`src/rtl/hc_pkg.sv`:
```
// Shared definitions for the parametrised 74-series counter family.
package hc_pkg;

  // Direction encoding on the ud input.
  localparam logic HC_UP   = 1'b1;
  localparam logic HC_DOWN = 1'b0;

  // Widest counter the family supports.
  localparam int unsigned HC_MAX_WIDTH = 32;

  // Ceiling log2; hc_clog2(1) = 0, hc_clog2(2**n) = n.
  function automatic int unsigned hc_clog2(input longint unsigned value);
    int unsigned      res;
    longint unsigned  v;
    res = 0;
    if (value > 1) begin
      v = value - 1;
      while (v > 0) begin
        res = res + 1;
        v   = v >> 1;
      end
    end
    return res;
  endfunction

endpackage

```
`src/rtl/hc_counter_mod_if.sv`:
```
// Control/data bundle of one counter stage. The master drives the controls
// and the load data; the counter (slave) returns Q, TC and WRAP.
interface hc_counter_mod_if #(
  parameter int unsigned WIDTH = 4
) ();

  logic             sr;    // synchronous clear, active-low
  logic             pe;    // parallel load, active-low
  logic             cep;   // count enable, parallel
  logic             cet;   // count enable, trickle (also gates tc)
  logic             ud;    // 1 = up, 0 = down
  logic [WIDTH-1:0] d;     // load data
  logic [WIDTH-1:0] q;     // counter value
  logic             tc;    // terminal count, combinational
  logic             wrap;  // registered wrap pulse

  modport master (
    output sr, pe, cep, cet, ud, d,
    input  q, tc, wrap
  );

  modport slave (
    input  sr, pe, cep, cet, ud, d,
    output q, tc, wrap
  );

endinterface

```
`src/rtl/hc_cnt_next.sv`:
```
// Next-value and wrap-flag generator for a modulo-MODULUS up/down counter.
// Purely combinational; also flags the two terminal positions so callers can
// build TC without repeating the comparisons.
module hc_cnt_next
  import hc_pkg::*;
#(
  parameter int unsigned     WIDTH   = 4,
  parameter longint unsigned MODULUS = 64'(1) << WIDTH
) (
  input  logic [WIDTH-1:0] q,
  input  logic             ud,
  output logic [WIDTH-1:0] nxt,
  output logic             wrap,
  output logic             at_max,
  output logic             at_zero
);

  // One extra bit keeps q+1 and MODULUS itself representable at WIDTH=32.
  localparam logic [WIDTH:0]   ModExt = (WIDTH+1)'(MODULUS);
  localparam logic [WIDTH:0]   OneExt = (WIDTH+1)'(1);
  localparam logic [WIDTH-1:0] TopVal = WIDTH'(MODULUS - 1);

  logic [WIDTH:0] q_inc;
  logic [WIDTH:0] q_dec;

  // Compute both neighbours, then pick by direction.
  always_comb begin
    q_inc   = {1'b0, q} + OneExt;
    q_dec   = {1'b0, q} - OneExt;
    // q+1 >= MODULUS also catches out-of-range loaded values.
    at_max  = (q_inc >= ModExt);
    // Borrow out of the decrement means q was zero.
    at_zero = q_dec[WIDTH];
    nxt     = q;
    wrap    = 1'b0;
    if (ud == HC_UP) begin
      if (at_max) begin
        nxt  = '0;
        wrap = 1'b1;
      end else begin
        nxt  = q_inc[WIDTH-1:0];
      end
    end else begin
      if (at_zero) begin
        nxt  = TopVal;
        wrap = 1'b1;
      end else begin
        nxt  = q_dec[WIDTH-1:0];
      end
    end
  end

endmodule

```
`src/rtl/hc_counter_mod.sv`:
```
// Presettable modulo-N up/down counter, HC161-style. Priority per edge:
// clear, load, count (CEP & CET), hold. TC is combinational for cascading
// (TC -> next stage CET); WRAP is a registered one-cycle pulse after a wrap.
module hc_counter_mod
  import hc_pkg::*;
#(
  parameter int unsigned     WIDTH   = 4,
  parameter longint unsigned MODULUS = 64'(1) << WIDTH
) (
  input  logic             cp,
  input  logic             mr,
  hc_counter_mod_if.slave  bus
);

  localparam logic [WIDTH-1:0] TopVal = WIDTH'(MODULUS - 1);

  // Reject illegal parameter combinations at elaboration.
  if (WIDTH < 1 || WIDTH > HC_MAX_WIDTH) begin : g_bad_width
    $error("hc_counter_mod: WIDTH must be 1..32");
  end
  if (MODULUS < 2 || hc_clog2(MODULUS) > WIDTH) begin : g_bad_modulus
    $error("hc_counter_mod: MODULUS must be 2..2**WIDTH");
  end

  logic [WIDTH-1:0] q_q, q_d;
  logic             wrap_q, wrap_d;
  logic [WIDTH-1:0] cnt_nxt;
  logic             cnt_wrap;
  logic             at_max;
  logic             at_zero;

  hc_cnt_next #(
    .WIDTH   (WIDTH),
    .MODULUS (MODULUS)
  ) u_cnt_next (
    .q       (q_q),
    .ud      (bus.ud),
    .nxt     (cnt_nxt),
    .wrap    (cnt_wrap),
    .at_max  (at_max),
    .at_zero (at_zero)
  );

  // Priority mux: clear beats load beats count beats hold.
  always_comb begin
    q_d    = q_q;
    wrap_d = 1'b0;
    if (!bus.sr) begin
      q_d = '0;
    end else if (!bus.pe) begin
      q_d = bus.d;
    end else if (bus.cep && bus.cet) begin
      q_d    = cnt_nxt;
      wrap_d = cnt_wrap;
    end
  end

  // Counter and wrap registers; mr clears both at once, dropping any pending wrap.
  always_ff @(posedge cp or negedge mr) begin
    if (!mr) begin
      q_q    <= '0;
      wrap_q <= 1'b0;
    end else begin
      q_q    <= q_d;
      wrap_q <= wrap_d;
    end
  end

  assign bus.q    = q_q;
  assign bus.wrap = wrap_q;
  // TC ignores cep/pe/sr so a cascade sees the terminal state of this stage alone.
  assign bus.tc   = bus.cet & ((bus.ud == HC_UP) ? at_max : at_zero);

  // A wrap always lands on one of the two ends of the range.
  wrap_lands_on_end : assert property (
    @(posedge cp) disable iff (!mr) wrap_q |-> (q_q == '0 || q_q == TopVal)
  );

endmodule
```
`src/flat_wrapper.sv`:
```
// flat-port wrapper written by rule: the top's interface ports become plain ports
module hc_counter_mod_flat import hc_pkg::*;
#(
  parameter int unsigned     WIDTH   = 4,
  parameter longint unsigned MODULUS = 64'(1) << WIDTH
)
  (cp, mr, bus_sr, bus_pe, bus_cep, bus_cet, bus_ud, bus_d, bus_q, bus_tc, bus_wrap);
  hc_counter_mod_if #(.WIDTH(WIDTH)) bus_i ();
  input  logic cp;
  input  logic mr;
  input wire logic [$bits(bus_i.sr)-1:0] bus_sr;
  input wire logic [$bits(bus_i.pe)-1:0] bus_pe;
  input wire logic [$bits(bus_i.cep)-1:0] bus_cep;
  input wire logic [$bits(bus_i.cet)-1:0] bus_cet;
  input wire logic [$bits(bus_i.ud)-1:0] bus_ud;
  input wire logic [$bits(bus_i.d)-1:0] bus_d;
  output wire logic [$bits(bus_i.q)-1:0] bus_q;
  output wire logic [$bits(bus_i.tc)-1:0] bus_tc;
  output wire logic [$bits(bus_i.wrap)-1:0] bus_wrap;
  assign bus_i.sr = bus_sr;
  assign bus_i.pe = bus_pe;
  assign bus_i.cep = bus_cep;
  assign bus_i.cet = bus_cet;
  assign bus_i.ud = bus_ud;
  assign bus_i.d = bus_d;
  assign bus_q = bus_i.q;
  assign bus_tc = bus_i.tc;
  assign bus_wrap = bus_i.wrap;
  hc_counter_mod #(.WIDTH(WIDTH), .MODULUS(MODULUS)) u_core (.cp(cp), .mr(mr), .bus(bus_i));
endmodule
```
`config.mk`:
```
export PLATFORM = asap7
export DESIGN_NAME = hc_counter_mod_flat
export DESIGN_NICKNAME = d
export VERILOG_FILES = /design/src/rtl/hc_pkg.sv /design/src/rtl/hc_counter_mod_if.sv /design/src/rtl/hc_cnt_next.sv /design/src/rtl/hc_counter_mod.sv /design/src/flat_wrapper.sv
export SDC_FILE = /design/constraint.sdc
export NUM_CORES = 1
export LEC_CHECK = 0
export CORE_AREA = 1 1 5.1 5.3
export CORNER = TC
export DETAILED_ROUTE_END_ITERATION = 8
export DIE_AREA = 0 0 6.1 6.3
export DONT_BUFFER_PORTS = 1
export GPL_TIMING_DRIVEN = 0
export SYNTH_ARGS = -nofsm -noshare
export SYNTH_HDL_FRONTEND = slang
export SYNTH_HIERARCHICAL = 1
export SYNTH_MINIMUM_KEEP_SIZE = 0
export SYNTH_SLANG_ARGS = --single-unit
```
`constraint.sdc`:
```
# times in ps, capacitances in fF
create_clock -name cp -period 385 [get_ports cp]
set_input_delay 38.5 -clock cp [delete_from_list [all_inputs] [get_ports cp]]
set_output_delay 38.5 -clock cp [all_outputs]
set_load 2 [all_outputs]
```
======== Word level (Yosys, flattened, before mapping) ========
Index checks and enable logic that the tools add are counted.
storage, ports and cells
  logic and storage cells ................. 21
  register bits after elaboration ......... 5
  bits of input ports ..................... 11
  output and inout port bits .............. 6
cells by class
  bitwise logic cells ..................... 1
  $lt $le $gt $ge ......................... 1
  reductions and logical operators ........ 1
  muxes and demuxes ....................... 13
  eq/ne operators ......................... 1
  add/sub/neg operators ................... 2
operators by type and width
  kind                 count
  $mux 4               6
  $mux 1               7
  $add 4x1->5 const B  1
  $ge 5x5->1 const B   1
  $sub 4x1->5 const B  1
  $ne 3x2->1 const B   1
  $and 1x1->1          1
  $logic_and 1x1->1    1

======== Logic depth before layout (Yosys ltp) ========
Gate-level depths: netlist (run 1).
  depth after elaboration ................. 7
  mapped depth ............................ 7
  depth with buffers taken out ............ 7

======== By module ========
Netlist (run 1), hierarchy kept.
by module, submodules not included
  module          seq. area each (um^2)  cells an instance  area an instance (um^2)  instances
  hc_counter_mod  1.895                  37                 5.074                    1
  hc_cnt_next     0.000                  17                 1.808                    1

======== Least setup slack after synthesis (run 1) ========
Ideal clock, no wire load.
  kind .................................... register to register
  from .................................... register u_core.q_q[0], in the netlist u_core/bus.q[0]
  to ...................................... register u_core.q_q[3], in the netlist u_core/bus.q[3]
  buffers on the path ..................... 0
  stages on the path, launching flop included .. 8
  setup slack ............................. 142.4 ps
  period minus slack after synthesis ...... 242.6 ps
  library setup time ...................... 19.0 ps
  arrival ................................. 223.6 ps
  required time ........................... 366.0 ps
  path through ............................ DFFASRHQNx1 > INVx1 > NOR2x1 > AO21x1 > XOR2x2 > AND2x2 > AO21x1 > AO31x2
on the way
  longest elaborated chain between the ends .. 7
  elaborated cells on any way between the ends .. 9
  classes of those cells .................. 2 x add/sub; 1 x order compare; 6 x mux
RTL lines
  item                      RTL line              text
  start: declaration        hc_counter_mod.sv:25  logic [WIDTH-1:0] q_q, q_d;
  start signal: assignment  hc_counter_mod.sv:64  q_q <= q_d;
  $add 4x1->5               hc_cnt_next.sv:28     q_inc = {1'b0, q} + OneExt;
  $ge 5x5->1                hc_cnt_next.sv:31     at_max = (q_inc >= ModExt);
  $mux 4                    hc_cnt_next.sv:37     if (at_max) begin
  $mux 4 (*)                hc_cnt_next.sv:36     if (ud == HC_UP) begin
  via u_core.cnt_nxt[3]     hc_counter_mod.sv:27  logic [WIDTH-1:0] cnt_nxt;
  $mux 4 (*)                hc_counter_mod.sv:52  end else if (bus.cep && bus.cet) begin
  $mux 4 (*)                hc_counter_mod.sv:50  end else if (!bus.pe) begin
  $mux 4 (*)                hc_counter_mod.sv:48  if (!bus.sr) begin
The timed path passes the listed nets; every way through them passes the cells marked *. The select of a mux whose other input is x is not followed.
A chain may end at the register's enable or synchronous reset.

======== Worst setup path in the final report (run 1) ========
  from .................................... register u_core.q_q[1], in the netlist u_core/bus.q[1]
  to ...................................... output port bus_tc
on the way
  longest elaborated chain between the ends .. 4
  elaborated cells on any way between the ends .. 5
  classes of those cells .................. 2 x add/sub; 1 x order compare; 1 x mux; 1 x bitwise
RTL lines
  item               RTL line              text
  $add 4x1->5        hc_cnt_next.sv:28
  $ge 5x5->1         hc_cnt_next.sv:31
  via u_core.at_max  hc_counter_mod.sv:29  logic at_max;
  $mux 1             hc_counter_mod.sv:72  assign bus.tc = bus.cet & ((bus.ud == HC_UP) ? at_max : at_zero);
  $and 1x1->1        hc_counter_mod.sv:72
  end: declaration   flat_wrapper.sv:18    output wire logic [$bits(bus_i.tc)-1:0] bus_tc;
The timed path passes the listed nets, and every way through them passes these cells.

==> reports/results.ini, run 1 <==
[run_status]
status = finished, final reports clean

[detailed_routing]
m2_length_um = 41
wl_m4_um = 16
top_layer = M5
first_pass_iters = 2
via_count = 460
wl_per_cell_um = 1.26
wirelength_um = 118
wl_m3_um = 51
drtAntennaViolNets = 0
via_per_inst = 4.89
drt_iter0_markers = 5
drc_errors = 0

[power_and_ir_drop]
p_int_uw = 33.8
power_per_cell_area_mw_per_mm2 = 6030
total_power_uw = 50.5
ir_drop_uv = 1420
switching_share = 0.331
pwr-share-clk = 0.322
power.switching_uw = 16.7
total_leakage_power_nw = 5.62
combPwrFrac = 0.429
pwr-share-seq = 0.249

[final_layout]
area_growth_pct = 21.6
diodes = 0
drive_above_1_share = 0.438
fin_area_um2 = 8.37
instances_no_fill = 94
nets = 76
nFillCells = 101

[grt]
grt_max_degree = 9
grt_overflow = 0
grt.total_usage = 0.0397
grt_pass1_vias = 503
grt_pass1_wl_um = 189

[synthesis]
synth_area_per_cell_um2 = 0.127
ys_ff_latch = 5
ys_types = 18
synth_cells = 54
yosysWarnings = 34
yosysSeqAreaShare = 0.275
synth_area_um2 = 6.88

[die]
die-area_um2 = 38.4
die_w_um = 6.10
rows = 15
start_util = 0.420
die_h_um = 6.30
design.core.area_um2 = 16.4
ios = 17

[worst_setup_path]
required_ps = 347
reg2reg_from = u_core/bus.q[0]$_DFFE_PN0P_
reg2reg_slack_ps = 124
ff2ff_path_depth = 7
cpMostUsedCell = AND2x2
slowest_delay_ps = 54
worst-path-max-fanout = 8
worstPathArrival_ps = 242
worstSetupStartpointType = register
crit_chain = INVx1 -> AND4x2 -> AND2x2 -> AO21x1 -> AND2x2
critPathSlowestCell = DFFASRHQNx1
crit_end = bus_tc
critPathKind = register to output port
r2r-end = u_core/bus.q[2]$_DFFE_PN0P_
startpoint = u_core/bus.q[1]$_DFFE_PN0P_
worst_setup_path_end_kind = output port

[timing]
finalHoldViolCount = 0
timing.final.crit_share = 0.729
setup_viol_count_final = 0
rsz0062_at_grt = false
slew_headroom = 0.741
finClkSkew_ps = 1.44
fmax_ghz = 3.56
setup_tns_ps = 0
layout_min_cycle_time_ps = 281
slew_violations = 0
max_slew.worst_pin.slew_ps = 82.8

[place]
dpl.hpwl_um = 96.6
dp.cells = 88
placed_area_um2 = 7.93
gp_congestion = 0.489
place.port_buffers = 0

[clocking]
clk_path_buf_depth = 2
htree_levels = 1
cts_resized = 0
clkSinkCount = 5
numCtsBuffers = 3
cts_root_buf = BUFx2
cts_tree = done
clock_latency_ps = 35
clkTransAtPathRegs_ps = 12
post-cts-setup-buffers = 0

[hold_path]
hp-class = input pin to register

[job]
cap_viol_max_count = 0

==> layer usage <==
metal / track usage / vias up
M7: 0 / -
M1: - / 193
M4: 0.0206 / 11
M3: 0.0700 / 26
M6: 0 / 0
M5: 0.0348 / 0
M2: 0.0720 / 230
==> final cells by class <==
type	count	area (µm²)	share of cell area
Buffer	1	0.146	0.0174
Tie cell	5	0.219	0.0261
Sequential cell	5	1.90	0.226
Inverter	10	0.452	0.0540
Clock buffer	4	0.292	0.0348
Multi-Input combinational cell	37	4.34	0.519
Tap cell	30	0.875	0.105
Timing Repair Buffer	2	0.146	0.0174
==> per-stage QoR <==
stage | hold WS, ps | setup WS [ps] | util
CTS | 3.44 | 103 | 0.510
global placement | 17.4 | 127 | 0.484
floorplan | 17.3 | 142 | -
finish | 3.85 | 104 | 0.510
detailed placement | 17.4 | 126 | 0.484
global route | 2.52 | 95.4 | 0.510
==> cells in the final DEF (no fill, tap or decap), drive strengths merged, types with 3 or more instances in the layout <==
cell type,synthesis,final
BUF,1,7
AO21,8,8
DFFASRHQN,5,5
TIEHI,1,5
AO31,4,4
AND4,3,3
AND2,8,8
INV,10,10
AND3,5,5
==> repair_timing <==
action | CTS | global route
setup endpoints to repair | 0 | 0
hold endpoints to repair | 5 | 0
hold buffers | 2 | 0
==> cells by family (layout without fill, tap and decap cells) <==
kind of cell	count (synthesis)	count (layout)	share of synthesized area
other cells	1	5	0.00636
buf+inv	11	17	0.0869
simple gates	21	21	0.299
xor+xnor	4	4	0.0932
flops	5	5	0.275
compound gates	12	12	0.239
==> synth_stat cells <==
cell type	instances	share of area
AND2x2	6	0.076
AND2x4	2	0.042
AND3x1	5	0.064
AND4x1	1	0.015
AND4x2	2	0.034
AO21x1	7	0.089
AO21x2	1	0.015
AO31x2	4	0.14
BUFx6f	1	0.021
DFFASRHQNx1	5	0.28
INVx1	9	0.057
INVx2	1	0.0085
NAND2x1	2	0.025
NOR2x1	2	0.025
OR4x2	1	0.017
TIEHIx1	1	0.0064
XNOR2x2	2	0.047
XOR2x2	2	0.047
==> power groups by stage <==
| stage | Sequential (mW) | Combinational [mW] | Clock (mW) |
|---|---|---|---|
| 2_1_floorplan | 0.0127 | 0.0196 | 0 |
| 3_3_place_gp | 0.0127 | 0.0210 | 0 |
| 3_5_place_dp | 0.0127 | 0.0211 | 0 |
| 4_1_cts | 0.0126 | 0.0218 | 0.0165 |
| 5_1_grt | 0.0126 | 0.0225 | 0.0170 |
| 6_report | 0.0125 | 0.0217 | 0.0163 |
==> critical path, delay by kind of cell (launching register included) <==
kind	cells	cell delay, ps
simple gates	3	94
compound gates	1	14
flops	1	54
buf+inv	1	43
==> registers in the layout, indices dropped and copies added, names as in the netlist <==
register,count
u_core/bus.q,4
u_core/bus.wrap,1
==> how the worst min path moves through the flow <==
stage	from	endpoint	slack, ps	depth (start not counted)
2_1_floorplan	mr	u_core/bus.q[0]$_DFFE_PN0P_	17	0
3_3_place_gp	mr	u_core/bus.wrap$_DFF_PN0_	17	0
3_5_place_dp	mr	u_core/bus.q[2]$_DFFE_PN0P_	17	0
4_1_cts	bus_cet	u_core/bus.wrap$_DFF_PN0_	3	1
5_1_grt	bus_cet	u_core/bus.wrap$_DFF_PN0_	3	1
6_report	bus_cet	u_core/bus.wrap$_DFF_PN0_	4	1
Note: power is estimated with default switching activity, not from simulation.
==> inputs of run 2 (changes only) <==
==> constraint.sdc (replaced) <==
# times in ps, capacitances in fF
create_clock -name cp -period 230 [get_ports cp]
set_input_delay 23 -clock cp [delete_from_list [all_inputs] [get_ports cp]]
set_output_delay 23 -clock cp [all_outputs]
set_load 2 [all_outputs]
==> reports/results.ini, run 2 (same netlist as run 1, synthesis figures left out) <==
[timing]
fmax_ghz = 4.12
fin_ws_ps = -12.9
finClkSkew_ps = 1.40
max_slew.worst_pin.slew_ps = 46.9
layout_min_cycle_time_ps = 243
slew_headroom = 0.853
timing.final.crit_share = 1.06
rsz0062_at_grt = true
setup_viol_count_final = 3
slew_violations = 0
finalHoldViolCount = 0

[place]
gp_congestion = 0.490
post-place-ws_ps = -10.2
dp.cells = 88
place.port_buffers = 0
dpl.hpwl_um = 98.7

[clocking]
clkTransAtPathRegs_ps = 12
clkSinkCount = 5
clock_latency_ps = 35
cts_root_buf = BUFx2
htree_levels = 1
clk_path_buf_depth = 2
cts_tree = done
numCtsBuffers = 3

[die]
die-area_um2 = 38.4
start_util = 0.420
design.core.area_um2 = 16.4
ios = 17
rows = 15
die_h_um = 6.30
die_w_um = 6.10

[final_layout]
diodes = 0
final_core_util = 0.534
nets = 80
final_common_cell = BUFx2
area_growth_pct = 27.3
layout_common_cells = BUFx2 (9), AO21x1 (7), AND2x2 (6)
instances_no_fill = 98
largest_reg_flops = 4
drive_above_1_share = 0.529
nFillCells = 110

[power_and_ir_drop]
ir_drop_uv = 2720
power_per_cell_area_mw_per_mm2 = 9890
total_leakage_power_nw = 6.22
total_power_uw = 86.7

[worst_setup_path]
required_ps = 207
worstPathArrival_ps = 220
reg2reg_from = u_core/bus.q[0]$_DFFE_PN0P_
worstSetupStartpointType = register
ff2ff_path_depth = 7
critPathKind = register to output port
r2r-end = u_core/bus.q[2]$_DFFE_PN0P_
worst_setup_path_end_kind = output port
reg2reg_slack_ps = -10
worst-path-max-fanout = 8

[grt]
grt_pass1_vias = 533
grt_max_degree = 9
grt.total_usage = 0.0408
grt_pass1_wl_um = 197
grt_overflow = 0

[detailed_routing]
wirelength_um = 125
drc_errors = 0
wl_per_cell_um = 1.28
drt_iter0_markers = 6
via_count = 490
first_pass_iters = 2
via_per_inst = 5.00
drtAntennaViolNets = 0

[job]
cap_viol_max_count = 0

[hold_path]
hold_end = u_core/bus.wrap$_DFF_PN0_
min_from = bus_cep
hold_path_depth = 2
hp-class = input pin to register

[run_status]
status = finished with violations
violations = setup timing

run 2: cell count changes in the layout (fill, tap and decap cells not counted):
cell	before	now
INVx1	9	5
BUFx2	6	9
INVx2	1	3
INVx3	0	2
BUFx3	0	1
run 2: power by group:
| group | switching, mW | leakage, nW | internal [mW] |
|---|---|---|---|
| Clock | 0.0100 | 0.273 | 0.0174 |
| Sequential | 0.00137 | 0.774 | 0.0204 |
| Combinational | 0.0178 | 5.18 | 0.0198 |
run 2: layout make-up:
| cell class | instances | area [µm²] | area share |
|---|---|---|---|
| multi-input cells | 37 | 4.34 | 0.496 |
| flip-flops and latches | 5 | 1.90 | 0.216 |
| well taps | 30 | 0.875 | 0.0998 |
| inverters | 10 | 0.539 | 0.0616 |
| repair buffers | 6 | 0.452 | 0.0516 |
| clock buffers | 4 | 0.292 | 0.0333 |
| tie cells | 5 | 0.219 | 0.0250 |
| plain buffers | 1 | 0.146 | 0.0166 |
run 2: per-layer routing:
metal	up-vias	GRT usage	routed length, µm
M1	201	-	-
M2	251	0.0689	42
M3	27	0.0781	56
M4	11	0.0195	17
M5	0	0.0348	9
M6	0	0	0
M7	-	0	0
run 2: worst max-delay path by stage:
stage / from / endpoint / slack, ps / cells after the start
6_report: u_core/bus.q[1]$_DFFE_PN0P_ / bus_tc / -13 / 5
5_1_grt: u_core/bus.q[0]$_DFFE_PN0P_ / bus_tc / -18 / 5
2_1_floorplan: u_core/bus.q[0]$_DFFE_PN0P_ / u_core/bus.q[3]$_DFFE_PN0P_ / 1 / 7
4_1_cts: u_core/bus.q[0]$_DFFE_PN0P_ / bus_tc / -13 / 5
3_5_place_dp: u_core/bus.q[0]$_DFFE_PN0P_ / u_core/bus.q[2]$_DFFE_PN0P_ / -10 / 7
3_3_place_gp: u_core/bus.q[0]$_DFFE_PN0P_ / u_core/bus.q[3]$_DFFE_PN0P_ / -9 / 7
run 2: metrics by stage:
stage          hold slack [ps]  setup TNS, ps  cell area [µm²]
2_1_floorplan             1.84              0             7.10
6_report                  6.27          -28.9             8.76
4_1_cts                   5.00          -30.3             8.76
3_3_place_gp              1.92          -18.1             7.98
5_1_grt                   5.72          -51.8             8.76
3_5_place_dp              1.93          -20.2             7.98
run 2: critical path, stage by stage, from the launching register on:
cell,delay [ps]
DFFASRHQNx1,63
INVx3,24
AND4x2,40
AND2x2,20
AO21x1,14
AND2x2,22
run 2: timing repair:
action	CTS	global route
hold buffers	5	0
endpoints found under the hold margin	6	0
setup buffers	1	0
pin swaps	5	3
setup endpoints to repair	4	5
resized for setup	3	0
